This run uses the ASAP7 PDK with modified .lib files. The gates' delay, capacitance and power values were changed, so the results differ from those of the original ASAP7. The other PDK files (.lef, .gds, wire RC) are unchanged.

### src/rtl/entropy_pool_arbiter.sv
// Entropy harvester: synchronises raw oscillator bytes, applies a repetition
// health test, folds samples into bytes, pools them and hands them out round-robin.
module entropy_pool_arbiter #(
    parameter int NUM_REQ          = 2,
    parameter int SAMPLE_DIV       = 16,
    parameter int SAMPLES_PER_BYTE = 4,
    parameter int POOL_DEPTH       = 4,
    parameter int REP_LIMIT        = 8
) (
    input  logic                          clk,
    input  logic                          rst,
    input  logic [7:0]                    raw,
    input  logic [NUM_REQ-1:0]            req,
    output logic [NUM_REQ-1:0]            gnt,
    output logic [7:0]                    rnd,
    output logic [$clog2(POOL_DEPTH):0]   pool_count,
    output logic                          health_fail
);
    localparam int          TW  = $clog2(SAMPLE_DIV);
    localparam int          SCW = (SAMPLES_PER_BYTE > 1) ? $clog2(SAMPLES_PER_BYTE) : 1;
    localparam int          RW  = $clog2(REP_LIMIT + 1);
    localparam int          AW  = $clog2(POOL_DEPTH);
    localparam int          CW  = AW + 1;
    localparam int          PW  = (NUM_REQ > 1) ? $clog2(NUM_REQ) : 1;
    localparam int unsigned NR  = NUM_REQ;

    logic [7:0]         sync1, sync2;
    logic [TW-1:0]      timer;
    logic               tick;
    logic               first;
    logic [7:0]         prev;
    logic [RW-1:0]      run;
    logic               trip;
    logic               stop;
    logic [7:0]         acc, acc_next;
    logic [SCW-1:0]     scnt;
    logic               byte_done;
    logic [7:0]         mem [POOL_DEPTH];
    logic [AW-1:0]      wr_ptr, rd_ptr;
    logic               push, pop;
    logic [NUM_REQ-1:0] elig;
    logic [PW-1:0]      ptr, win, cand;
    logic               found;
    int unsigned        scan_idx;
    logic [NUM_REQ-1:0] gnt_next;

    assign tick      = (timer == TW'(SAMPLE_DIV - 1));
    assign acc_next  = {acc[6:0], acc[7]} ^ sync2;
    assign byte_done = tick && (scnt == SCW'(SAMPLES_PER_BYTE - 1));
    // The tripping tick itself already blocks push/grant so the pool reads empty
    // in the same cycle health_fail becomes visible.
    assign trip      = tick && !health_fail && !first && (sync2 == prev)
                       && (run == RW'(REP_LIMIT - 1));
    assign stop      = health_fail || trip;
    assign pop       = found && (pool_count != '0) && !stop;
    assign push      = byte_done && !stop && ((pool_count != CW'(POOL_DEPTH)) || pop);

    always_comb begin
        elig     = req & ~gnt;
        found    = 1'b0;
        win      = '0;
        cand     = '0;
        scan_idx = 0;
        for (int unsigned i = 0; i < NR; i++) begin
            scan_idx = (32'(ptr) + i) % NR;
            cand     = PW'(scan_idx);
            if (!found && elig[cand]) begin
                found = 1'b1;
                win   = cand;
            end
        end
        gnt_next = '0;
        for (int unsigned i = 0; i < NR; i++) begin
            gnt_next[i] = pop && (win == PW'(i));
        end
    end

    always_ff @(posedge clk) begin
        if (rst) begin
            sync1       <= '0;
            sync2       <= '0;
            timer       <= '0;
            first       <= 1'b1;
            prev        <= '0;
            run         <= '0;
            acc         <= '0;
            scnt        <= '0;
            wr_ptr      <= '0;
            rd_ptr      <= '0;
            pool_count  <= '0;
            ptr         <= '0;
            gnt         <= '0;
            rnd         <= '0;
            health_fail <= 1'b0;
        end else begin
            sync1 <= raw;
            sync2 <= sync1;
            timer <= tick ? '0 : timer + 1'b1;
            if (tick && !health_fail) begin
                first <= 1'b0;
                prev  <= sync2;
                run   <= (!first && (sync2 == prev)) ? run + 1'b1 : RW'(1);
                if (byte_done) begin
                    acc  <= '0;
                    scnt <= '0;
                end else begin
                    acc  <= acc_next;
                    scnt <= scnt + 1'b1;
                end
            end
            if (trip) health_fail <= 1'b1;
            gnt <= gnt_next;
            if (pop) begin
                rnd    <= mem[rd_ptr];
                rd_ptr <= rd_ptr + 1'b1;
                ptr    <= (win == PW'(NUM_REQ - 1)) ? '0 : win + 1'b1;
            end
            if (push) wr_ptr <= wr_ptr + 1'b1;
            if (stop) begin
                rd_ptr     <= '0;
                wr_ptr     <= '0;
                pool_count <= '0;
            end else if (push && !pop) begin
                pool_count <= pool_count + 1'b1;
            end else if (pop && !push) begin
                pool_count <= pool_count - 1'b1;
            end
        end
    end

    always_ff @(posedge clk) begin
        if (push) mem[wr_ptr] <= acc_next;
    end
endmodule

### config.mk
export PLATFORM = asap7
export DESIGN_NAME = entropy_pool_arbiter
export DESIGN_NICKNAME = d
export VERILOG_FILES = /design/src/rtl/entropy_pool_arbiter.sv
export SDC_FILE = /design/constraint.sdc
export NUM_CORES = 1
export LEC_CHECK = 0
export BUFFER_PORTS_ARGS = -buffer_cell BUFx2_ASAP7_75t_R
export CORE_AREA = 1 1 13.7 13.9
export CORNER = WC
export CTS_CLUSTER_SIZE = 24
export DETAILED_ROUTE_END_ITERATION = 12
export DIE_AREA = 0 0 14.7 14.9
export SKIP_LAST_GASP = 1
export SYNTH_ARGS = -nofsm -noshare
export SYNTH_HDL_FRONTEND = slang
export SYNTH_SLANG_ARGS = --single-unit
export TNS_END_PERCENT = 30
export WC_NLDM_LIB_FILES = /design/modified/asap7sc7p5t_AO_RVT_SS_nldm_211120.lib /design/modified/asap7sc7p5t_INVBUF_RVT_SS_nldm_220122.lib /design/modified/asap7sc7p5t_OA_RVT_SS_nldm_211120.lib /design/modified/asap7sc7p5t_SIMPLE_RVT_SS_nldm_211120.lib /design/modified/asap7sc7p5t_SEQ_RVT_SS_nldm_220123.lib
### constraint.sdc
# times in ps, capacitances in fF
create_clock -name clk -period 1648 [get_ports clk]
set_input_delay 247.2 -clock clk [delete_from_list [all_inputs] [get_ports clk]]
set_output_delay 247.2 -clock clk [all_outputs]
set_load 0.5 [all_outputs]
### asap7_excerpts/config.mk
# Some lines of asap7/config.mk
# A value set with ?= is a default, which the design's own settings replace.
export DONT_USE_CELLS          = *x1p*_ASAP7* *xp*_ASAP7*
export DONT_USE_CELLS          += SDF* ICG*
export IO_PLACER_H             ?= M4
export IO_PLACER_V             ?= M5
export MIN_ROUTING_LAYER       ?= M2
export MIN_CLK_ROUTING_LAYER   ?= M4
export MAX_ROUTING_LAYER       ?= M7
### asap7_excerpts/tech.lef
# Some lines of asap7/lef/asap7_tech_1x_201209.lef
LAYER M1
  TYPE ROUTING ;
  DIRECTION VERTICAL ;
  PITCH 0.036 ;
  WIDTH 0.018 ;
END M1
LAYER M2
  TYPE ROUTING ;
  DIRECTION HORIZONTAL ;
  WIDTH 0.018 ;
  PITCH 0.045 0.036 ;
END M2
LAYER M3
  TYPE ROUTING ;
  DIRECTION VERTICAL ;
  PITCH 0.036 ;
  WIDTH 0.018 ;
END M3
LAYER M4
  TYPE ROUTING ;
  DIRECTION HORIZONTAL ;
  PITCH 0.048 ;
  WIDTH 0.024 ;
END M4
LAYER M5
  TYPE ROUTING ;
  DIRECTION VERTICAL ;
  PITCH 0.048 ;
  WIDTH 0.024 ;
END M5
LAYER M6
  TYPE ROUTING ;
  DIRECTION HORIZONTAL ;
  PITCH 0.064 ;
  WIDTH 0.032 ;
END M6
LAYER M7
  TYPE ROUTING ;
  DIRECTION VERTICAL ;
  PITCH 0.064 ;
  WIDTH 0.032 ;
  TYPE ROUTING ;
  DIRECTION VERTICAL ;
END M7
# Some lines of asap7/lef/asap7sc7p5t_28_R_1x_220121a.lef
SITE asap7sc7p5t
  CLASS CORE ;
  SIZE 0.054 BY 0.270 ;
END asap7sc7p5t
### asap7_excerpts/setRC.tcl
# Some lines of asap7/setRC.tcl
# kohm/um and fF/um, for estimates until the routed wires are extracted.
set_layer_rc -layer M2 -resistance 4.62311E-02 -capacitance 1.84542E-01
set_layer_rc -layer M3 -resistance 3.63251E-02 -capacitance 1.53955E-01
set_layer_rc -layer M4 -resistance 2.03083E-02 -capacitance 1.89434E-01
set_layer_rc -layer M5 -resistance 1.93005E-02 -capacitance 1.71593E-01
set_layer_rc -layer M6 -resistance 1.18619E-02 -capacitance 1.76146E-01
set_layer_rc -layer M7 -resistance 1.25311E-02 -capacitance 1.47030E-01
set_wire_rc -signal -resistance 3.23151E-02 -capacitance 1.73323E-01
set_wire_rc -clock -resistance 5.13971E-02 -capacitance 1.44549E-01
### asap7_excerpts/modified/cells.lib
/* Modified .lib (not the original ASAP7 values) */
/* Excerpt of the modified library that the flow read. Cells: for some kinds of gate, the type with
   the most instances after synthesis (run 1). It also covers part of the worst setup path after
   layout (run 1). Delay tables are given for some arcs of that path, cut to the rows and columns
   near its slews and loads. The other tables are samples, cut to their first index points. All
   files have the units and conditions of the first. Everything else is left out. */
/* /design/modified/asap7sc7p5t_AO_RVT_SS_nldm_211120.lib (modified) */
library (asap7sc7p5t_AO_RVT_SS_nldm_211120) {
  delay_model : table_lookup;
  capacitive_load_unit (1,ff);
  leakage_power_unit : "1pW";
  time_unit : "1ps";
  voltage_unit : "1V";
  nom_voltage : 0.63;
  lu_table_template (delay_template_7x7_x1) {
    variable_1 : input_net_transition;
    variable_2 : total_output_net_capacitance;
  }
  cell (AOI21x1_ASAP7_75t_R) {
    area : 0.11664;
    leakage_power () {
      value : 1826.86;
    }
    pin (Y) {
      direction : output;
      function : "(!A1 * !B) + (!A2 * !B)";
      timing () {
        related_pin : "A1";
        timing_sense : negative_unate;
        timing_type : combinational;
        cell_rise (delay_template_7x7_x1) {
          index_1 ("5, 10");
          index_2 ("0.36, 0.72, 1.44");
          values ( \
            "13.1285, 15.8079, 20.967", \
            "14.4244, 17.1234, 22.3571" \
          );
        }
      }
    }
    pin (A1) {
      direction : input;
      capacitance : 0.926505;
      rise_capacitance : 0.918729;
      fall_capacitance : 0.926505;
    }
    pin (A2) {
      direction : input;
      capacitance : 0.796817;
      rise_capacitance : 0.796817;
      fall_capacitance : 0.794793;
    }
    pin (B) {
      direction : input;
      capacitance : 0.959715;
      rise_capacitance : 0.959715;
      fall_capacitance : 0.957816;
    }
  }
}
/* /design/modified/asap7sc7p5t_INVBUF_RVT_SS_nldm_220122.lib (modified) */
library (asap7sc7p5t_INVBUF_RVT_SS_nldm_211120) {
  lu_table_template (delay_template_7x7_x1) {
    variable_1 : input_net_transition;
    variable_2 : total_output_net_capacitance;
  }
  cell (BUFx2_ASAP7_75t_R) {
    area : 0.0729;
    leakage_power () {
      value : 1357.85;
    }
    pin (Y) {
      direction : output;
      function : "A";
      timing () {
        related_pin : "A";
        timing_sense : positive_unate;
        timing_type : combinational;
        cell_rise (delay_template_7x7_x1) {
          index_1 ("5, 10, 20");
          index_2 ("1.44, 2.88");
          values ( \
            "40.0276, 48.7159", \
            "43.1389, 51.866", \
            "49.0311, 57.6795" \
          );
        }
      }
    }
    pin (A) {
      direction : input;
      capacitance : 0.531825;
      rise_capacitance : 0.531825;
      fall_capacitance : 0.531694;
    }
  }
  cell (INVx1_ASAP7_75t_R) {
    area : 0.04374;
    leakage_power () {
      value : 601.084;
    }
    pin (Y) {
      direction : output;
      function : "!A";
      timing () {
        related_pin : "A";
        timing_sense : negative_unate;
        timing_type : combinational;
        cell_fall (delay_template_7x7_x1) {
          index_1 ("160, 320");
          index_2 ("5.76, 11.52, 23.04");
          values ( \
            "88.9058, 125.785, 184.858", \
            "122.463, 174.672, 248.814" \
          );
        }
      }
    }
    pin (A) {
      direction : input;
      capacitance : 0.694519;
      rise_capacitance : 0.694519;
      fall_capacitance : 0.693734;
    }
  }
}
/* /design/modified/asap7sc7p5t_OA_RVT_SS_nldm_211120.lib (modified) */
library (asap7sc7p5t_OA_RVT_SS_nldm_211120) {
  lu_table_template (delay_template_7x7_x1) {
    variable_1 : input_net_transition;
    variable_2 : total_output_net_capacitance;
  }
  power_lut_template (power_template_7x7_x1) {
    variable_1 : input_transition_time;
    variable_2 : total_output_net_capacitance;
  }
  cell (OA211x2_ASAP7_75t_R) {
    area : 0.11664;
    leakage_power () {
      value : 2110.04;
    }
    pin (Y) {
      direction : output;
      function : "(A1 * B * C) + (A2 * B * C)";
      internal_power () {
        related_pin : "C";
        when : "(!A1 * A2 * B)";
        rise_power (power_template_7x7_x1) {
          index_1 ("5, 10, 20");
          index_2 ("1.44, 2.88, 5.76");
          values ( \
            "0.144204, 0.147983, 0.153356", \
            "0.143526, 0.147316, 0.152739", \
            "0.142332, 0.146423, 0.15177" \
          );
        }
      }
    }
    pin (A1) {
      direction : input;
      capacitance : 0.470619;
      rise_capacitance : 0.468056;
      fall_capacitance : 0.470619;
    }
    pin (A2) {
      direction : input;
      capacitance : 0.500659;
      rise_capacitance : 0.500659;
      fall_capacitance : 0.500191;
    }
    pin (B) {
      direction : input;
      capacitance : 0.37954;
      rise_capacitance : 0.37954;
      fall_capacitance : 0.374332;
    }
    pin (C) {
      direction : input;
      capacitance : 0.390162;
      rise_capacitance : 0.390162;
      fall_capacitance : 0.383;
    }
  }
  cell (OA21x2_ASAP7_75t_R) {
    area : 0.10206;
    pin (Y) {
      direction : output;
      function : "(A1 * B) + (A2 * B)";
      timing () {
        related_pin : "A2";
        timing_sense : positive_unate;
        timing_type : combinational;
        cell_rise (delay_template_7x7_x1) {
          index_1 ("40, 80, 160");
          index_2 ("1.44, 2.88");
          values ( \
            "69.2653, 78.991", \
            "85.8679, 95.7676", \
            "108.862, 118.905" \
          );
        }
      }
    }
    pin (A1) {
      direction : input;
      capacitance : 0.533525;
      rise_capacitance : 0.528664;
      fall_capacitance : 0.533525;
    }
    pin (A2) {
      direction : input;
      capacitance : 0.564641;
      rise_capacitance : 0.564641;
      fall_capacitance : 0.563831;
    }
    pin (B) {
      direction : input;
      capacitance : 0.552872;
      rise_capacitance : 0.552872;
      fall_capacitance : 0.546569;
    }
  }
}
/* /design/modified/asap7sc7p5t_SIMPLE_RVT_SS_nldm_211120.lib (modified) */
library (asap7sc7p5t_SIMPLE_RVT_SS_nldm_211120) {
  lu_table_template (delay_template_7x7_x1) {
    variable_1 : input_net_transition;
    variable_2 : total_output_net_capacitance;
  }
  power_lut_template (power_template_7x7_x1) {
    variable_1 : input_transition_time;
    variable_2 : total_output_net_capacitance;
  }
  cell (AND2x2_ASAP7_75t_R) {
    area : 0.08748;
    leakage_power () {
      value : 2235.88;
    }
    pin (Y) {
      direction : output;
      function : "(A * B)";
    }
    pin (A) {
      direction : input;
      capacitance : 0.51462;
      rise_capacitance : 0.51462;
      fall_capacitance : 0.502727;
    }
    pin (B) {
      direction : input;
      capacitance : 0.563946;
      rise_capacitance : 0.563371;
      fall_capacitance : 0.563946;
    }
  }
  cell (AND3x4_ASAP7_75t_R) {
    area : 0.20412;
    pin (Y) {
      direction : output;
      function : "(A * B * C)";
      timing () {
        related_pin : "C";
        timing_sense : positive_unate;
        timing_type : combinational;
        cell_rise (delay_template_7x7_x1) {
          index_1 ("40, 80");
          index_2 ("11.52, 23.04, 46.08");
          values ( \
            "89.7707, 116.43, 167.498", \
            "99.376, 126.221, 177.277" \
          );
        }
      }
    }
    pin (A) {
      direction : input;
      capacitance : 1.0691;
      rise_capacitance : 1.06856;
      fall_capacitance : 1.0691;
    }
    pin (B) {
      direction : input;
      capacitance : 1.02079;
      rise_capacitance : 1.02079;
      fall_capacitance : 0.982958;
    }
    pin (C) {
      direction : input;
      capacitance : 1.05743;
      rise_capacitance : 1.05743;
      fall_capacitance : 1.01722;
    }
  }
  cell (NAND2x1_ASAP7_75t_R) {
    area : 0.08748;
    leakage_power () {
      value : 591.542;
    }
    pin (Y) {
      direction : output;
      function : "(!A) + (!B)";
      timing () {
        related_pin : "A";
        timing_sense : negative_unate;
        timing_type : combinational;
        cell_rise (delay_template_7x7_x1) {
          index_1 ("5, 10");
          index_2 ("0.72, 1.44, 2.88");
          values ( \
            "28.9847, 38.1754, 56.1694", \
            "32.1684, 41.438, 59.5068" \
          );
        }
      }
      internal_power () {
        related_pin : "B";
        rise_power (power_template_7x7_x1) {
          index_1 ("5, 10");
          index_2 ("0.72, 1.44, 2.88");
          values ( \
            "0.133157, 0.137322, 0.140352", \
            "0.127688, 0.132904, 0.136516" \
          );
        }
      }
    }
    pin (A) {
      direction : input;
      capacitance : 1.03589;
      rise_capacitance : 1.03589;
      fall_capacitance : 0.99951;
    }
    pin (B) {
      direction : input;
      capacitance : 1.03538;
      rise_capacitance : 1.03527;
      fall_capacitance : 1.03538;
    }
  }
  cell (NOR2x1_ASAP7_75t_R) {
    area : 0.08748;
    leakage_power () {
      value : 1122.6;
    }
    pin (Y) {
      direction : output;
      function : "(!A * !B)";
    }
    pin (A) {
      direction : input;
      capacitance : 0.770968;
      rise_capacitance : 0.748735;
      fall_capacitance : 0.770968;
    }
    pin (B) {
      direction : input;
      capacitance : 0.783636;
      rise_capacitance : 0.783636;
      fall_capacitance : 0.782223;
    }
  }
  cell (NOR2x2_ASAP7_75t_R) {
    area : 0.1458;
    pin (Y) {
      direction : output;
      function : "(!A * !B)";
      timing () {
        related_pin : "B";
        timing_sense : negative_unate;
        timing_type : combinational;
        cell_rise (delay_template_7x7_x1) {
          index_1 ("40, 80, 160");
          index_2 ("1.44, 2.88, 5.76, 11.52");
          values ( \
            "26.5507, 34.6583, 47.5455, 71.2588", \
            "32.8466, 43.7541, 61.0648, 87.5953", \
            "39.7619, 54.6072, 77.874, 113.168" \
          );
        }
      }
    }
    pin (A) {
      direction : input;
      capacitance : 1.48431;
      rise_capacitance : 1.442;
      fall_capacitance : 1.48431;
    }
    pin (B) {
      direction : input;
      capacitance : 1.58032;
      rise_capacitance : 1.58032;
      fall_capacitance : 1.57825;
    }
  }
  cell (OR3x1_ASAP7_75t_R) {
    area : 0.08748;
    leakage_power () {
      value : 997.444;
    }
    pin (Y) {
      direction : output;
      function : "(A) + (B) + (C)";
    }
    pin (A) {
      direction : input;
      capacitance : 0.604097;
      rise_capacitance : 0.604097;
      fall_capacitance : 0.603283;
    }
    pin (B) {
      direction : input;
      capacitance : 0.561993;
      rise_capacitance : 0.55474;
      fall_capacitance : 0.561993;
    }
    pin (C) {
      direction : input;
      capacitance : 0.562566;
      rise_capacitance : 0.552739;
      fall_capacitance : 0.562566;
    }
  }
  cell (OR5x1_ASAP7_75t_R) {
    area : 0.11664;
    pin (Y) {
      direction : output;
      function : "(A) + (B) + (C) + (D) + (E)";
      timing () {
        related_pin : "A";
        timing_sense : positive_unate;
        timing_type : combinational;
        cell_fall (delay_template_7x7_x1) {
          index_1 ("160, 320");
          index_2 ("2.88, 5.76");
          values ( \
            "131.122, 153.93", \
            "156.671, 179.993" \
          );
        }
      }
    }
    pin (A) {
      direction : input;
      capacitance : 0.531364;
      rise_capacitance : 0.531364;
      fall_capacitance : 0.529074;
    }
    pin (B) {
      direction : input;
      capacitance : 0.478213;
      rise_capacitance : 0.471353;
      fall_capacitance : 0.478213;
    }
    pin (C) {
      direction : input;
      capacitance : 0.476513;
      rise_capacitance : 0.467584;
      fall_capacitance : 0.476513;
    }
    pin (D) {
      direction : input;
      capacitance : 0.477921;
      rise_capacitance : 0.467403;
      fall_capacitance : 0.477921;
    }
    pin (E) {
      direction : input;
      capacitance : 0.518837;
      rise_capacitance : 0.507231;
      fall_capacitance : 0.518837;
    }
  }
  cell (XNOR2x2_ASAP7_75t_R) {
    area : 0.16038;
    leakage_power () {
      value : 3312.76;
    }
    pin (Y) {
      direction : output;
      function : "(A * B) + (!A * !B)";
      timing () {
        related_pin : "A";
        timing_sense : positive_unate;
        timing_type : combinational;
        when : "B";
        cell_rise (delay_template_7x7_x1) {
          index_1 ("5, 10, 20");
          index_2 ("1.44, 2.88, 5.76");
          values ( \
            "37.382, 44.2809, 56.201", \
            "38.9334, 45.8347, 57.7559", \
            "41.9911, 48.8797, 60.8046" \
          );
        }
      }
    }
    pin (A) {
      direction : input;
      capacitance : 0.857081;
      rise_capacitance : 0.856308;
      fall_capacitance : 0.857081;
    }
    pin (B) {
      direction : input;
      capacitance : 0.815851;
      rise_capacitance : 0.815851;
      fall_capacitance : 0.734966;
    }
  }
}
/* /design/modified/asap7sc7p5t_SEQ_RVT_SS_nldm_220123.lib (modified) */
library (asap7sc7p5t_SEQ_RVT_SS_nldm_220123) {
  lu_table_template (delay_template_7x7) {
    variable_1 : input_net_transition;
    variable_2 : total_output_net_capacitance;
  }
  power_lut_template (passive_power_template_7x1) {
    variable_1 : input_transition_time;
  }
  cell (DFFHQNx1_ASAP7_75t_R) {
    area : 0.2916;
    leakage_power () {
      value : 1668.57;
    }
    pin (QN) {
      direction : output;
      function : "IQN";
      timing () {
        related_pin : "CLK";
        timing_sense : non_unate;
        timing_type : rising_edge;
        cell_rise (delay_template_7x7) {
          index_1 ("40, 80");
          index_2 ("5.76, 11.52");
          values ( \
            "193.447, 253.486", \
            "209.824, 269.848" \
          );
        }
      }
    }
    pin (CLK) {
      direction : input;
      capacitance : 0.415373;
      rise_capacitance : 0.415307;
      fall_capacitance : 0.415373;
      internal_power () {
        when : "(!D * !QN)";
        fall_power (passive_power_template_7x1) {
          index_1 ("5, 10");
          values ( \
            "0.279807, 0.278503" \
          );
        }
      }
    }
    pin (D) {
      direction : input;
      capacitance : 0.487995;
      rise_capacitance : 0.487995;
      fall_capacitance : 0.482351;
    }
    ff (IQN,IQNN) {
      clocked_on : "CLK";
      next_state : "!D";
    }
  }
}
The following results are with the modified .lib, not the original.
Word level (Yosys, flattened, before mapping). Memory sizes are Yosys's and may differ from the RTL's. A register that Yosys moved wholly into a read port is not among the register bits. Cells that the tools add are included.

Add/sub/neg operators: 9. Order comparisons: 2. Eq/ne operators: 5. Mux-type cells: 16. Bitwise operators: 4. Reductions and logical operators: 27.

Operators with widths (count): 1-bit logical AND (15); 1-bit two-way mux (11); 4-bit by 1-bit adder with 4-bit output (second input constant) (2); 8-bit equality test (1); 8-bit two-way mux (1); 8-bit bitwise XOR (1); 2-bit by 1-bit adder with 2-bit output (second input constant) (3); 1-bit zero test (6); 3-bit two-way mux (2); 4-bit by 3-bit equality test with 1-bit output (second input constant) (1); 4-bit equality test (second input constant) (1); 1-bit by 2-bit < comparator with 1-bit output (second input constant) (2); 4-bit two-way mux (1); 2-bit OR reduction (2); 3-bit by 1-bit adder with 3-bit output (second input constant) (1); 3-bit != test (second input constant) (1); 3-bit nonzero test (1); 3-bit by 1-bit subtractor with 3-bit output (second input constant) (1); 1-bit adder (second input constant) (2); 2-bit bitwise AND (1); 2-bit equality test (second input constant) (1); 1-bit logical OR (2); 2-bit two-way mux (1); 2-bit inverter (1); other kinds (2) (2).

Register bits after elaboration: 54. Bits in writable memories: 32. Bits of input ports: 12. Output and inout bits: 14. Logic and storage cells: 78. Memories: 1.

Memories: mem (depth 4, bits a word 8, read ports 1, clocked after Yosys merged registers in 1, wr ports 1, RTL line 38) `logic [7:0] mem [POOL_DEPTH];`.

Depth between registers and ports, before layout. Gate-level depths: netlist (run 1).

Depth in word-level cells: 16. Gate-level depth with buffers: 8. Depth with buffers taken out: 6.

Worst setup path before layout (run 1). Ideal clock, no wire load.

Kind: reg-to-reg. Start: register timer[0]. End: memory mem[1][5]. Library setup time: 47.4 ps. Arrival: 694.9 ps. Data required time: 1600.6 ps. Setup slack: 905.7 ps. Stages on the path, launching flop included: 8. Path buffers: 1. Clock period less this slack: 742.3 ps. Cell sequence: DFFHQNx1 > OR4x2 > OR5x1 > NOR2x2 > AND3x4 > OR5x1 > BUFx3 > OA21x2.

Longest elaborated chain between the ends: 12. Elaborated cells between the ends (all ways): 14. Classes of those cells: 1 x eq/ne; 2 x mux; 11 x reduce/logical.

RTL lines: from (decl) (RTL line 28) `logic [TW-1:0] timer;`; from (signal assigned) (RTL line 98) `timer <= tick ? '0 : timer + 1'b1;`; 4-bit equality test * (RTL line 47) `assign tick = (timer == TW'(SAMPLE_DIV - 1));`; 1-bit logical AND (3 in a row) (RTL line 52) `assign trip = tick && !health_fail && !first && (sync2 == prev)`; 1-bit logical AND (RTL line 53) `&& (run == RW'(REP_LIMIT - 1));`; 1-bit logical OR (RTL line 54) `assign stop = health_fail || trip;`; 1-bit zero test (RTL line 55, 56); 1-bit logical AND (RTL line 55) `assign pop = found && (pool_count != '0) && !stop;`; 1-bit logical OR (RTL line 56) `assign push = byte_done && !stop && ((pool_count != CW'(POOL_DEPTH)) || pop);`; 1-bit logical AND * (RTL line 56); 1-bit two-way mux * (RTL line 132) `if (push) mem[wr_ptr] <= acc_next;`; 1-bit two-way mux (not written as such) * (RTL line 132); to (decl) (RTL line 38).

Mark *: on every way between the ends. The rest lies on a longest branch, timed or not.

Final worst setup path (run 1).
Start: register health_fail. End: memory mem[0][7].

Longest elaborated chain between the ends: 12. Elaborated cells between the ends (all ways): 13. Classes of those cells: 2 x mux; 11 x reduce/logical.

RTL lines: from (decl) (RTL line 17) `output logic health_fail`; from (signal assigned) (RTL line 94) `health_fail <= 1'b0;`; from (signal assigned) (RTL line 111) `if (trip) health_fail <= 1'b1;`; 1-bit zero test (RTL line 52); 1-bit logical AND (3 in a row) (RTL line 52); 1-bit logical AND (RTL line 53); 1-bit logical OR * (RTL line 54); 1-bit zero test * (RTL line 55, 56); 1-bit logical AND (RTL line 55); 1-bit logical OR (RTL line 56); 1-bit logical AND * (RTL line 56); 1-bit two-way mux * (RTL line 132); 1-bit two-way mux (not written as such) * (RTL line 132).

Marked as above.

The excerpt's cells in the synthesized netlist (run 1).
Instances and area: DFFHQNx1 (count 94, area of all instances 27.410 um^2); NAND2x1 (count 49, area of all instances 4.287 um^2); INVx1 (count 47, area of all instances 2.056 um^2); OA211x2 (count 31, area of all instances 3.616 um^2); AND2x2 (count 31, area of all instances 2.712 um^2); OA21x2 (count 30, area of all instances 3.062 um^2); XNOR2x2 (count 19, area of all instances 3.047 um^2); BUFx2 (count 19, area of all instances 1.385 um^2); OR3x1 (count 15, area of all instances 1.312 um^2); NOR2x1 (count 14, area of all instances 1.225 um^2); AOI21x1 (count 8, area of all instances 0.933 um^2); OR5x1 (count 5, area of all instances 0.583 um^2); NOR2x2 (count 2, area of all instances 0.292 um^2); AND3x4 (count 1, area of all instances 0.204 um^2); types not in the excerpt (20) (count 92, area of all instances 11.095 um^2); total (count 457, area of all instances 63.219 um^2).

Worst setup path after layout (run 1), arc by arc. With extracted wires. A load is pins plus wire; the timer also models wire resistance, so a delay can differ from the table's value at that load.

Kind: reg-to-reg. Clock arrival at the launching flip-flop: 171.1 ps.

Arcs: DFFHQNx1 (pins CLK -> QN, edge in and out rise -> rise, input wire delay 0.0 ps, input transition 70.8 ps, fanout 13, output load 9.95 fF, arc delay 249.1 ps); INVx1 (pins A -> Y, edge in and out rise -> fall, input wire delay 0.8 ps, input transition 253.9 ps, fanout 13, output load 9.36 fF, arc delay 136.8 ps); OR5x1 (pins A -> Y, edge in and out fall -> fall, input wire delay 0.5 ps, input transition 167.4 ps, fanout 4, output load 3.69 fF, arc delay 138.5 ps); NOR2x2 (pins B -> Y, edge in and out fall -> rise, input wire delay 0.4 ps, input transition 74.8 ps, fanout 5, output load 4.73 fF, arc delay 52.9 ps); AND3x4 (pins C -> Y, edge in and out rise -> rise, input wire delay 0.9 ps, input transition 72.6 ps, fanout 18, output load 13.96 fF, arc delay 101.0 ps); OR5x1 (pins D -> Y, edge in and out rise -> rise, input wire delay 2.0 ps, input transition 90.7 ps, fanout 8, output load 6.38 fF, arc delay 110.0 ps); OA21x2 (pins A2 -> Y, edge in and out rise -> rise, input wire delay 2.3 ps, input transition 124.9 ps, fanout 1, output load 0.62 fF, arc delay 93.1 ps).

Arrival: 1059.4 ps. Data required time: 1787.2 ps. Setup slack: 727.8 ps.

The following results are with the modified .lib, not the original.
==> results of run 1 <==
## routing by layer
| metal | GRT usage, % | vias to the layer above |
|---|---|---|
| M1 | - | 1570 |
| M2 | 14.5 | 2050 |
| M3 | 10.9 | 122 |
| M4 | 2.52 | 20 |
| M5 | 1.34 | 0 |
| M6 | 0 | 0 |
| M7 | 0 | - |
## cell usage after synthesis, drive strengths merged
| cell type | instances | area, um^2 |
|---|---|---|
| DFFHQN | 94 | 27.4 |
| NAND2 | 49 | 4.29 |
| INV | 47 | 2.06 |
| AND2 | 31 | 2.71 |
| OA211 | 31 | 3.62 |
| OA21 | 30 | 3.06 |
| BUF | 25 | 2.20 |
| XNOR2 | 19 | 3.05 |
| NOR2 | 16 | 1.52 |
| AND3 | 15 | 1.44 |
| OR3 | 15 | 1.31 |
| AND4 | 9 | 0.919 |
| OAI21 | 9 | 1.05 |
| OR2 | 9 | 0.933 |
| XOR2 | 9 | 1.44 |
| AO21 | 8 | 0.700 |
| AOI21 | 8 | 0.933 |
| OAI22 | 8 | 1.17 |
| OR4 | 8 | 0.846 |
| OR5 | 5 | 0.583 |
| AO31 | 3 | 0.700 |
| AOI22 | 3 | 0.437 |
| AO22 | 2 | 0.262 |
| AOI211 | 2 | 0.350 |
| AND5 | 1 | 0.117 |
| AO32 | 1 | 0.117 |
## through the flow
| step | util (%) | setup WS, ps |
|---|---|---|
| global route | 42.1 | 690 |
| CTS | 42.1 | 728 |
| global placement | 41.1 | 770 |
| floorplan | - | 906 |
| detailed placement | 41.1 | 749 |
| finish | 42.1 | 728 |
## cell families after synthesis
kind of cell / share of synthesized area (%)
xor+xnor: 7.10
compound gates: 19.6
flops: 43.4
buf+inv: 6.73
simple gates: 23.2
## worst max-delay path: cells and delay by family (launching register included)
family,cells,cell delay [ps]
AOI/OAI and AO/OA,1,93
buffers and inverters,1,137
DFF,1,249
and+or+nand+nor,4,402
## state kept, by name, summed over array words and instances, names as in the netlist
signal and flops:
run 4, rd_ptr 2, sync1 8, health_fail 1
acc 8, wr_ptr 2, rnd 8, sync2 8
mem 32, scnt 2, prev 8, first 1
gnt 2, ptr 1, timer 4, pool_count 3
## final cells by class
class | instances | area share, %
multi-input combinational | 291 | 46.7
sequential | 94 | 40.6
tap | 94 | 4.06
timing repair buffer | 29 | 3.13
inverter | 47 | 3.07
clock buffer | 12 | 1.88
clock inverter | 4 | 0.475
## report_power, final
group | switching, mW | total [mW] | internal, mW
Sequential | 0.000544 | 0.0337 | 0.0331
Clock | 0.0172 | 0.0258 | 0.00853
Combinational | 0.00164 | 0.00353 | 0.00131
Total | 0.0194 | 0.0630 | 0.0429
## how the worst max path moves through the flow
stage,end,slack (ps),cells after the start
after detailed placement,mem[0][7],749,6
after floorplan,mem[1][5],906,7
final,mem[0][7],728,6
after global routing,mem[0][1],690,6
after CTS,mem[0][7],728,6
after global placement,mem[1][6],770,6
==> flow_metrics.tcl, run 1 <==
set metrics [dict create \
    drt_iter0_markers 80 \
    vias_per_cell 6.59 \
    layout_commonest_cell "DFFHQNx1" \
    crit_chain "INVx1, OR5x1, NOR2x2, AND3x4, OR5x1, OA21x2" \
    routed_wl_um 1020 \
    clock-sinks 94 \
    multiInputGateArea_um2 31.6 \
    dpl.hpwl_um 762 \
    layout.nets 484 \
    hold_depth 1 \
    wl_m3_um 478 \
    final_cell_mix "93 x DFFHQNx1, 49 x NAND2x1, 46 x INVx1" \
    synth_cell_types 34 \
    max_stage_delay_ps 249 \
    required_ps 1787 \
    drt_pass1_iterations 2 \
    hold_start "sync1[1]" \
    final-instance-count-excl-fill 571 \
    io_buffers 25 \
    rsz0062_at_grt "false" \
    crit_path_frequent_cell "OR5x1" \
    area_growth_pct 6.76 \
    setup.worst_path.class "flop to flop" \
    cts_tree "done" \
    yosysWarnings 1 \
    rows 47 \
    final_cell_area_um2 67.5 \
    postCtsSetupRepairBufs 0 \
    clk_latency_ps 171 \
    ys_ff_latch 94 \
    finalHoldViolations 0 \
    die_x_um 14.7 \
    worstPathMaxFanout 18 \
    clk_path_buf_depth 2 \
    synth_seq_area_share_pct 43.4 \
    hold_end "sync2[1]" \
    clockRootBuffer "BUFx4" \
    p_leak_nw 730 \
    diodes 0 \
    die_h_um 14.9 \
    grt_pass1_vias 3435 \
    rr_worst_depth 6 \
    hp-class "flop to flop" \
    timing.setup.tns_ps 0 \
    wl_m4_um 65 \
    critical_path_arrival_ps 1059 \
    seq_area_um2 27.4 \
    grt_overflow 0 \
    grt_max_degree 45 \
    pin_count 26 \
    nFillCells 757 \
    vias 3762 \
    relSlewSlack_pct 20.7 \
    rrSetupSlack_ps 728 \
    grt_pass1_wl_um 1670 \
    rr_startpoint "health_fail" \
    worst_pin_slew_ps 254 \
    routedWlPerCell_um 1.79 \
    maxCapViolations 0 \
    critPathLaunch "health_fail" \
    fin_skew_ps 14.8 \
    clkTransAtPathRegs_ps 71 \
    top_layer "M5" \
    drive_above_1_share_pct 38.8 \
    start_kind "flop" \
    synth_nets 469 \
    hold-worst-slack_ps 103 \
    setup_viol 0 \
    fin_crit_sh_pct 55.8 \
    power_density_nw_per_um2 934 \
    ant_nets 0 \
    grt_usage_pct 5.95 \
    maxSlewViolCount 0 \
    syn_avg_cell_area_um2 0.138 \
    drt-m2-wl_um 462 \
    start_util_pct 39.4 \
    critPathSlowestCell "DFFHQNx1" \
    dp_cells 555 \
    synthesis.area_um2 63.2 \
    outcome "finished, final reports clean" \
    cts_resized 0 \
    drc 0 \
    rr_endpoint "mem[0][7]" \
    netlist_instances 457 \
    die_area_um2 219 \
    htree_levels 3 \
    cts-buffers-inserted 9 \
    min_period_ps 920 \
    gp_congestion 0.530 \
    ir_drop_uv 344 \
    cts-hold-fix-buffers 0 \
    finalPower_mw 0.0630 \
    placed_area_um2 65.9 \
    max_freq_mhz 1090 \
    core_region_area_um2 160 \
    cp-end-kind "flop" \
]
No activity file was read; power rests on OpenSTA's default activity.
==> run 2: changes to the inputs <==
--- a/config.mk
+++ b/config.mk
@@ -5,12 +5,13 @@
 export SDC_FILE = /design/constraint.sdc
 export NUM_CORES = 1
 export LEC_CHECK = 0
+export ABC_AREA = 1
 export BUFFER_PORTS_ARGS = -buffer_cell BUFx2_ASAP7_75t_R
-export CORE_AREA = 1 1 13.7 13.9
+export CORE_AREA = 1 1 14.1 14.3
 export CORNER = WC
 export CTS_CLUSTER_SIZE = 24
 export DETAILED_ROUTE_END_ITERATION = 12
-export DIE_AREA = 0 0 14.7 14.9
+export DIE_AREA = 0 0 15.1 15.3
 export SKIP_LAST_GASP = 1
 export SYNTH_ARGS = -nofsm -noshare
 export SYNTH_HDL_FRONTEND = slang
==> constraint.sdc (replaced) <==
# times in ps, capacitances in fF
create_clock -name clk -period 820 [get_ports clk]
set_input_delay 123 -clock clk [delete_from_list [all_inputs] [get_ports clk]]
set_output_delay 123 -clock clk [all_outputs]
set_load 0.5 [all_outputs]
The following results are with the modified .lib, not the original.
==> run 2 against run 1 <==
Net effect:
- sequential cell count unchanged
- hold slack worse by 85 ps
- maximum frequency up 18%
- clock power up 100%
- clock-buffer cell count up 1
- largest power group unchanged
==> flow_metrics.tcl, run 2 <==
set metrics [dict create \
    outcome "finished, final reports clean" \
    setup_viol 0 \
    ys_async_sr_fraction_pct 0 \
    rrSetupSlack_ps 41 \
    hold_start "rst" \
    yosys.area.top_type "DFFHQNx1" \
    rr_endpoint "wr_ptr[1]" \
    die_x_um 15.1 \
    crit_path_frequent_cell "NOR3x1" \
    dp_cells 633 \
    synthXorXnorAreaFrac_pct 4.36 \
    largest_reg_flops 32 \
    critical-path-top-delay-family "simple AND/OR/NAND/NOR gates" \
    routedWlPerCell_um 1.64 \
    die_area_um2 231 \
    vias 4019 \
    synth_ff_type "DFFHQNx1" \
    routed_wl_um 1080 \
    synth.top_cell.area_share_pct 40.8 \
    path_buf_inv 2 \
    required_ps 986 \
    final_cell_area_um2 74.0 \
    ys_ff_latch 94 \
    rows 48 \
    synth_seq_area_share_pct 40.8 \
    rr_worst_depth 10 \
    drt-m2-wl_um 486 \
    drt_pass1_iterations 3 \
    wl_m4_um 45 \
    rr_startpoint "prev[2]" \
    fin_crit_sh_pct 95.0 \
    cts-buffers-inserted 9 \
    grt_usage_pct 6.22 \
    synth_nets 528 \
    clk_latency_ps 170 \
    final_cell_mix "107 x INVx1, 93 x DFFHQNx1, 77 x AOI21x1" \
    worst_pin_slew_ps 238 \
    grt_overflow 0 \
    area_growth_pct 10.1 \
    largest_register "mem" \
    hp-class "input pin to flop" \
    io_buffers 25 \
    core_region_area_um2 169 \
    p_leak_nw 713 \
    placed_area_um2 71.2 \
    wl_m3_um 525 \
    start_util_pct 39.7 \
    grt_max_degree 30 \
    diodes 0 \
    nFillCells 853 \
    hold_depth 3 \
    vias_per_cell 6.07 \
    min_period_ps 779 \
    synth_cell_types 32 \
    start_kind "flop" \
    ir_drop_uv 763 \
    power_density_nw_per_um2 2710 \
    synth.most_common_cell "INVx1" \
    drt_iter0_markers 60 \
    clock-sinks 94 \
    critPathSlowestCell "DFFHQNx1" \
    worstPathMaxFanout 9 \
    finalHoldViolations 0 \
    setup.worst_path.class "flop to flop" \
    layout.nets 574 \
    cp-end-kind "flop" \
    fin_skew_ps 11.6 \
    cts_tree "done" \
    drive_above_1_share_pct 29.5 \
    grt_pass1_wl_um 1820 \
    pin_count 26 \
    yosysWarnings 1 \
    yosys.area_share.adder_pct 0 \
    ant_nets 0 \
    synth_comb_area_leader "compound AO/OA/AOI/OAI gates" \
    critical_path_arrival_ps 944 \
    crit_chain "XOR2x1, NOR2x2, NAND2x2, NOR3x1, AOI21x1, INVx3, AOI211x1, BUFx2, AND3x4, NOR3x1" \
    synthTopCellsByCount "107 x INVx1, 94 x DFFHQNx1, 77 x AOI21x1" \
    relSlewSlack_pct 25.7 \
    grt_pass1_vias 3984 \
    drc 0 \
    clockRootBuffer "BUFx4" \
    clkTransAtPathRegs_ps 65 \
    max_stage_delay_ps 171 \
    clk_path_buf_depth 2 \
    htree_levels 3 \
    maxCapViolations 0 \
    gp_congestion 0.528 \
    synthesis.area_um2 67.2 \
    final-instance-count-excl-fill 662 \
    maxSlewViolCount 0 \
    syn_avg_cell_area_um2 0.130 \
    max_freq_mhz 1280 \
    dpl.hpwl_um 816 \
    layout_commonest_cell "INVx1" \
    synth_compound_area_share_pct 28.6 \
    synthTopCellsByArea "DFFHQNx1 41%, AOI21x1 13%, INVx1 7.0%" \
    hold_end "rnd[0]" \
    yosys.area_share.simple_pct 15.2 \
    die_h_um 15.3 \
    netlist_instances 516 \
]
run 2: kinds of logic after synthesis:
family | count (synthesis)
DFF | 94
xor gates and xnor gates | 18
AOI/OAI and AO/OA | 158
buffers and inverters | 141
and+or+nand+nor | 105
run 2: what timing repair did:
action	4_1_cts	5_1_grt
hold endpoints to repair	12	0
hold buffers	9	0
resized for setup	0	3
setup buffers	0	5
setup endpoints to repair	0	15
run 2: worst min-delay path: stages:
cell and delay [ps]:
BUFx2 31, BUFx3 57, AOI211x1 23
run 2: through the flow:
stage	power, mW	worst slack (ps)	setup TNS [ps]	hold WS [ps]	utilization (%)
floorplan	0.138	70.5	0	112	-
global placement	0.151	50.2	0	112	42.1
detailed placement	0.151	40.5	0	113	42.1
CTS	0.203	21.9	0	15.9	43.4
global route	0.212	-0.137	-0.137	6.95	43.7
finish	0.201	41.4	0	17.6	43.7
run 2: layout make-up:
cell class                      count  area (um^2)  area share [%]
Clock buffer                       13         1.47            1.99
Clock inverter                      2        0.146           0.197
Inverter                          117         5.28            7.13
Multi-Input combinational cell    281         32.5            43.9
Sequential cell                    94         27.4            37.0
Tap cell                           96         2.80            3.78
Timing Repair Buffer               59         4.40            5.95
run 2: worst max path at each step:
stage                         from   endpoint  depth (start not counted)
final                      prev[2]  wr_ptr[1]                         10
after detailed placement  timer[0]  mem[0][3]                         13
after global routing       prev[2]     rnd[5]                         10
after CTS                  prev[2]  wr_ptr[1]                         11
after floorplan           sync2[1]  mem[2][1]                         12
after global placement     prev[2]  wr_ptr[1]                         11
run 2: layer usage:
metal	up-vias	part of all wire, %	track usage (%)
M7	-	0	0
M6	0	0	0
M5	0	2.3	1.98
M4	19	4.2	1.98
M3	98	48	12.1
M2	2185	45	14.2
M1	1717	-	-
run 2: where the power goes:
part	internal (mW)	total, mW	switching [mW]
clock	0.0194	0.0526	0.0332
combinational	0.0267	0.0648	0.0376
sequential	0.0750	0.0835	0.00837
total	0.121	0.201	0.0791
==> run 3: changes to the inputs <==
--- a/config.mk
+++ b/config.mk
@@ -12,6 +12,7 @@
 export CTS_CLUSTER_SIZE = 24
 export DETAILED_ROUTE_END_ITERATION = 12
 export DIE_AREA = 0 0 15.1 15.3
+export PLACE_DENSITY = 0.64
 export SKIP_LAST_GASP = 1
 export SYNTH_ARGS = -nofsm -noshare
 export SYNTH_HDL_FRONTEND = slang
The following results are with the modified .lib, not the original.
==> run 3 against run 2 <==
Net effect:
- final cell count down 0.60%
- die area unchanged
- setup slack worse by 12 ps
- global-route usage down 0.15 points
- critical path depth unchanged
- non-clock buffer count down 5
- final area down 0.69%
==> flow_metrics.tcl, run 3 (synthesis gave the netlist of run 2 again) <==
set metrics [dict create \
    outcome "finished, final reports clean" \
    start_kind "flop" \
    timing.setup.tns_ps 0 \
    rsz0062_at_grt "true" \
    dpl.hpwl_um 799 \
    layout.nets 569 \
    hold_depth 2 \
    seqPwrFrac_pct 41.8 \
    finalPower_mw 0.199 \
    vias_per_cell 6.13 \
    clk_latency_ps 166 \
    switching_share_pct 39.4 \
    gp_congestion 0.519 \
    drt_pass1_iterations 3 \
    max_freq_mhz 1260 \
    grt_usage_pct 6.07 \
    power.switching_mw 0.0786 \
    min_period_ps 791 \
    clk_path_buf_depth 2 \
    hold_end "rnd[0]" \
    maxSlewViolCount 0 \
    routedWlPerCell_um 1.63 \
    largest_reg_flops 32 \
    cp-end-kind "flop" \
    diodes 0 \
    htree_levels 3 \
    pin_count 26 \
    grt_pass1_vias 3863 \
    hold-worst-slack_ps 15.9 \
    rows 48 \
    clockRootBuffer "BUFx4" \
    drive_above_1_share_pct 28.6 \
    hold_start "rst" \
    final_cell_mix "107 x INVx1, 93 x DFFHQNx1, 77 x AOI21x1" \
    rrSetupSlack_ps 29 \
    fin_crit_sh_pct 96.5 \
    clockPowerShare_pct 25.8 \
    combPwrFrac_pct 32.4 \
    ir_drop_uv 899 \
    rr_worst_depth 10 \
    final-instance-count-excl-fill 658 \
    nFillCells 871 \
    area_growth_pct 9.35 \
    power_density_nw_per_um2 2710 \
    layout_commonest_cell "INVx1" \
    crit_chain "XOR2x1, NOR2x2, NAND2x2, NOR3x1, AOI21x1, INVx3, AOI211x1, BUFx2, AND3x4, NOR3x1" \
    routed_wl_um 1070 \
    die_h_um 15.3 \
    die_x_um 15.1 \
    setup_viol 0 \
    p_leak_nw 704 \
    hp-class "input pin to flop" \
    relSlewSlack_pct 24.4 \
    required_ps 981 \
    grt_overflow 0 \
    vias 4036 \
    core_region_area_um2 169 \
    clock-sinks 94 \
    setup.worst_path.class "flop to flop" \
    critPathSlowestCell "DFFHQNx1" \
    worstPathMaxFanout 12 \
    dp_cells 631 \
    cts_tree "done" \
    worst_pin_slew_ps 242 \
    drc 0 \
    grt_pass1_wl_um 1810 \
    fin_skew_ps 10.8 \
    maxCapViolations 0 \
    critical_path_arrival_ps 952 \
    crit_path_frequent_cell "NOR3x1" \
    cts-buffers-inserted 9 \
    rr_startpoint "prev[1]" \
    grt_max_degree 22 \
    drt_iter0_markers 24 \
    ant_nets 0 \
    die_area_um2 231 \
    max_stage_delay_ps 170 \
    clkTransAtPathRegs_ps 64 \
    largest_register "mem" \
    finalHoldViolations 0 \
    io_buffers 25 \
    start_util_pct 39.7 \
    p_int_mw 0.120 \
    rr_endpoint "wr_ptr[1]" \
]
==> run 3: changes by cell type in the layout (fill, tap and decap cells not counted) <==
cell | before | now
INVx3 | 3 | 4
BUFx8 | 0 | 2
NOR2x1 | 49 | 51
NOR2x2 | 5 | 3
BUFx2 | 58 | 52
BUFx6f | 1 | 0
BUFx3 | 2 | 4
BUFx10 | 2 | 0
==> run 3: layer usage <==
metal	global-route usage (%)	wire (um)	part of all wire, %
M3	12.0	523	49
M7	0	0	0
M5	1.39	18	1.7
M2	13.9	468	44
M6	0	0	0
M4	2.26	62	5.8
==> run 3: how the worst max path moves through the flow <==
stage	startpoint	slack [ps]	end	depth (start not counted)
after global placement	prev[2]	50	mem[2][3]	11
after global routing	prev[5]	-10	wr_ptr[1]	10
final	prev[1]	29	wr_ptr[1]	10
after CTS	prev[2]	18	mem[2][3]	11
after detailed placement	timer[0]	34	mem[2][3]	11
after floorplan	sync2[1]	71	mem[2][1]	12
==> run 3: final cells by class <==
| type | instances | area [um^2] | area share (%) |
|---|---|---|---|
| Clock buffer | 13 | 1.41 | 1.92 |
| Multi-Input combinational cell | 281 | 32.4 | 44.1 |
| Tap cell | 96 | 2.80 | 3.81 |
| Inverter | 117 | 5.28 | 7.18 |
| Timing Repair Buffer | 54 | 3.99 | 5.43 |
| Sequential cell | 94 | 27.4 | 37.3 |
| Clock inverter | 3 | 0.219 | 0.297 |
==> run 3: worst max-delay path, delay by kind of cell (launching register included) <==
| kind | cells | cell delay [ps] |
|---|---|---|
| AO/OA/AOI/OAI | 2 | 106 |
| XOR/XNOR | 1 | 65 |
| buffers and inverters | 2 | 169 |
| flip-flops | 1 | 170 |
| AND/OR/NAND/NOR | 5 | 273 |
==> run 3: power groups by stage <==
stage	logic [mW]	registers [mW]	clock network (mW)
after floorplan	0.0548	0.0830	0
after global placement	0.0643	0.0858	0
after global routing	0.0702	0.0839	0.0562
after detailed placement	0.0645	0.0860	0
final	0.0646	0.0832	0.0515
after CTS	0.0654	0.0832	0.0529
==> run 3: through the flow <==
stage | instance area [um^2] | worst slack, ps | util, %
5_1_grt | 73.5 | -10.5 | 43.4
3_5_place_dp | 71.1 | 34.0 | 42.0
3_3_place_gp | 71.1 | 50.2 | 42.0
4_1_cts | 73.3 | 17.9 | 43.3
6_report | 73.5 | 29.1 | 43.4
2_1_floorplan | 67.2 | 70.5 | -
==> run 3: timing repair <==
item	4_1_cts	5_1_grt
resized for setup	0	1
hold buffers	8	0
endpoints found under the setup margin	0	16
hold endpoints to repair	8	0
setup buffers	0	3
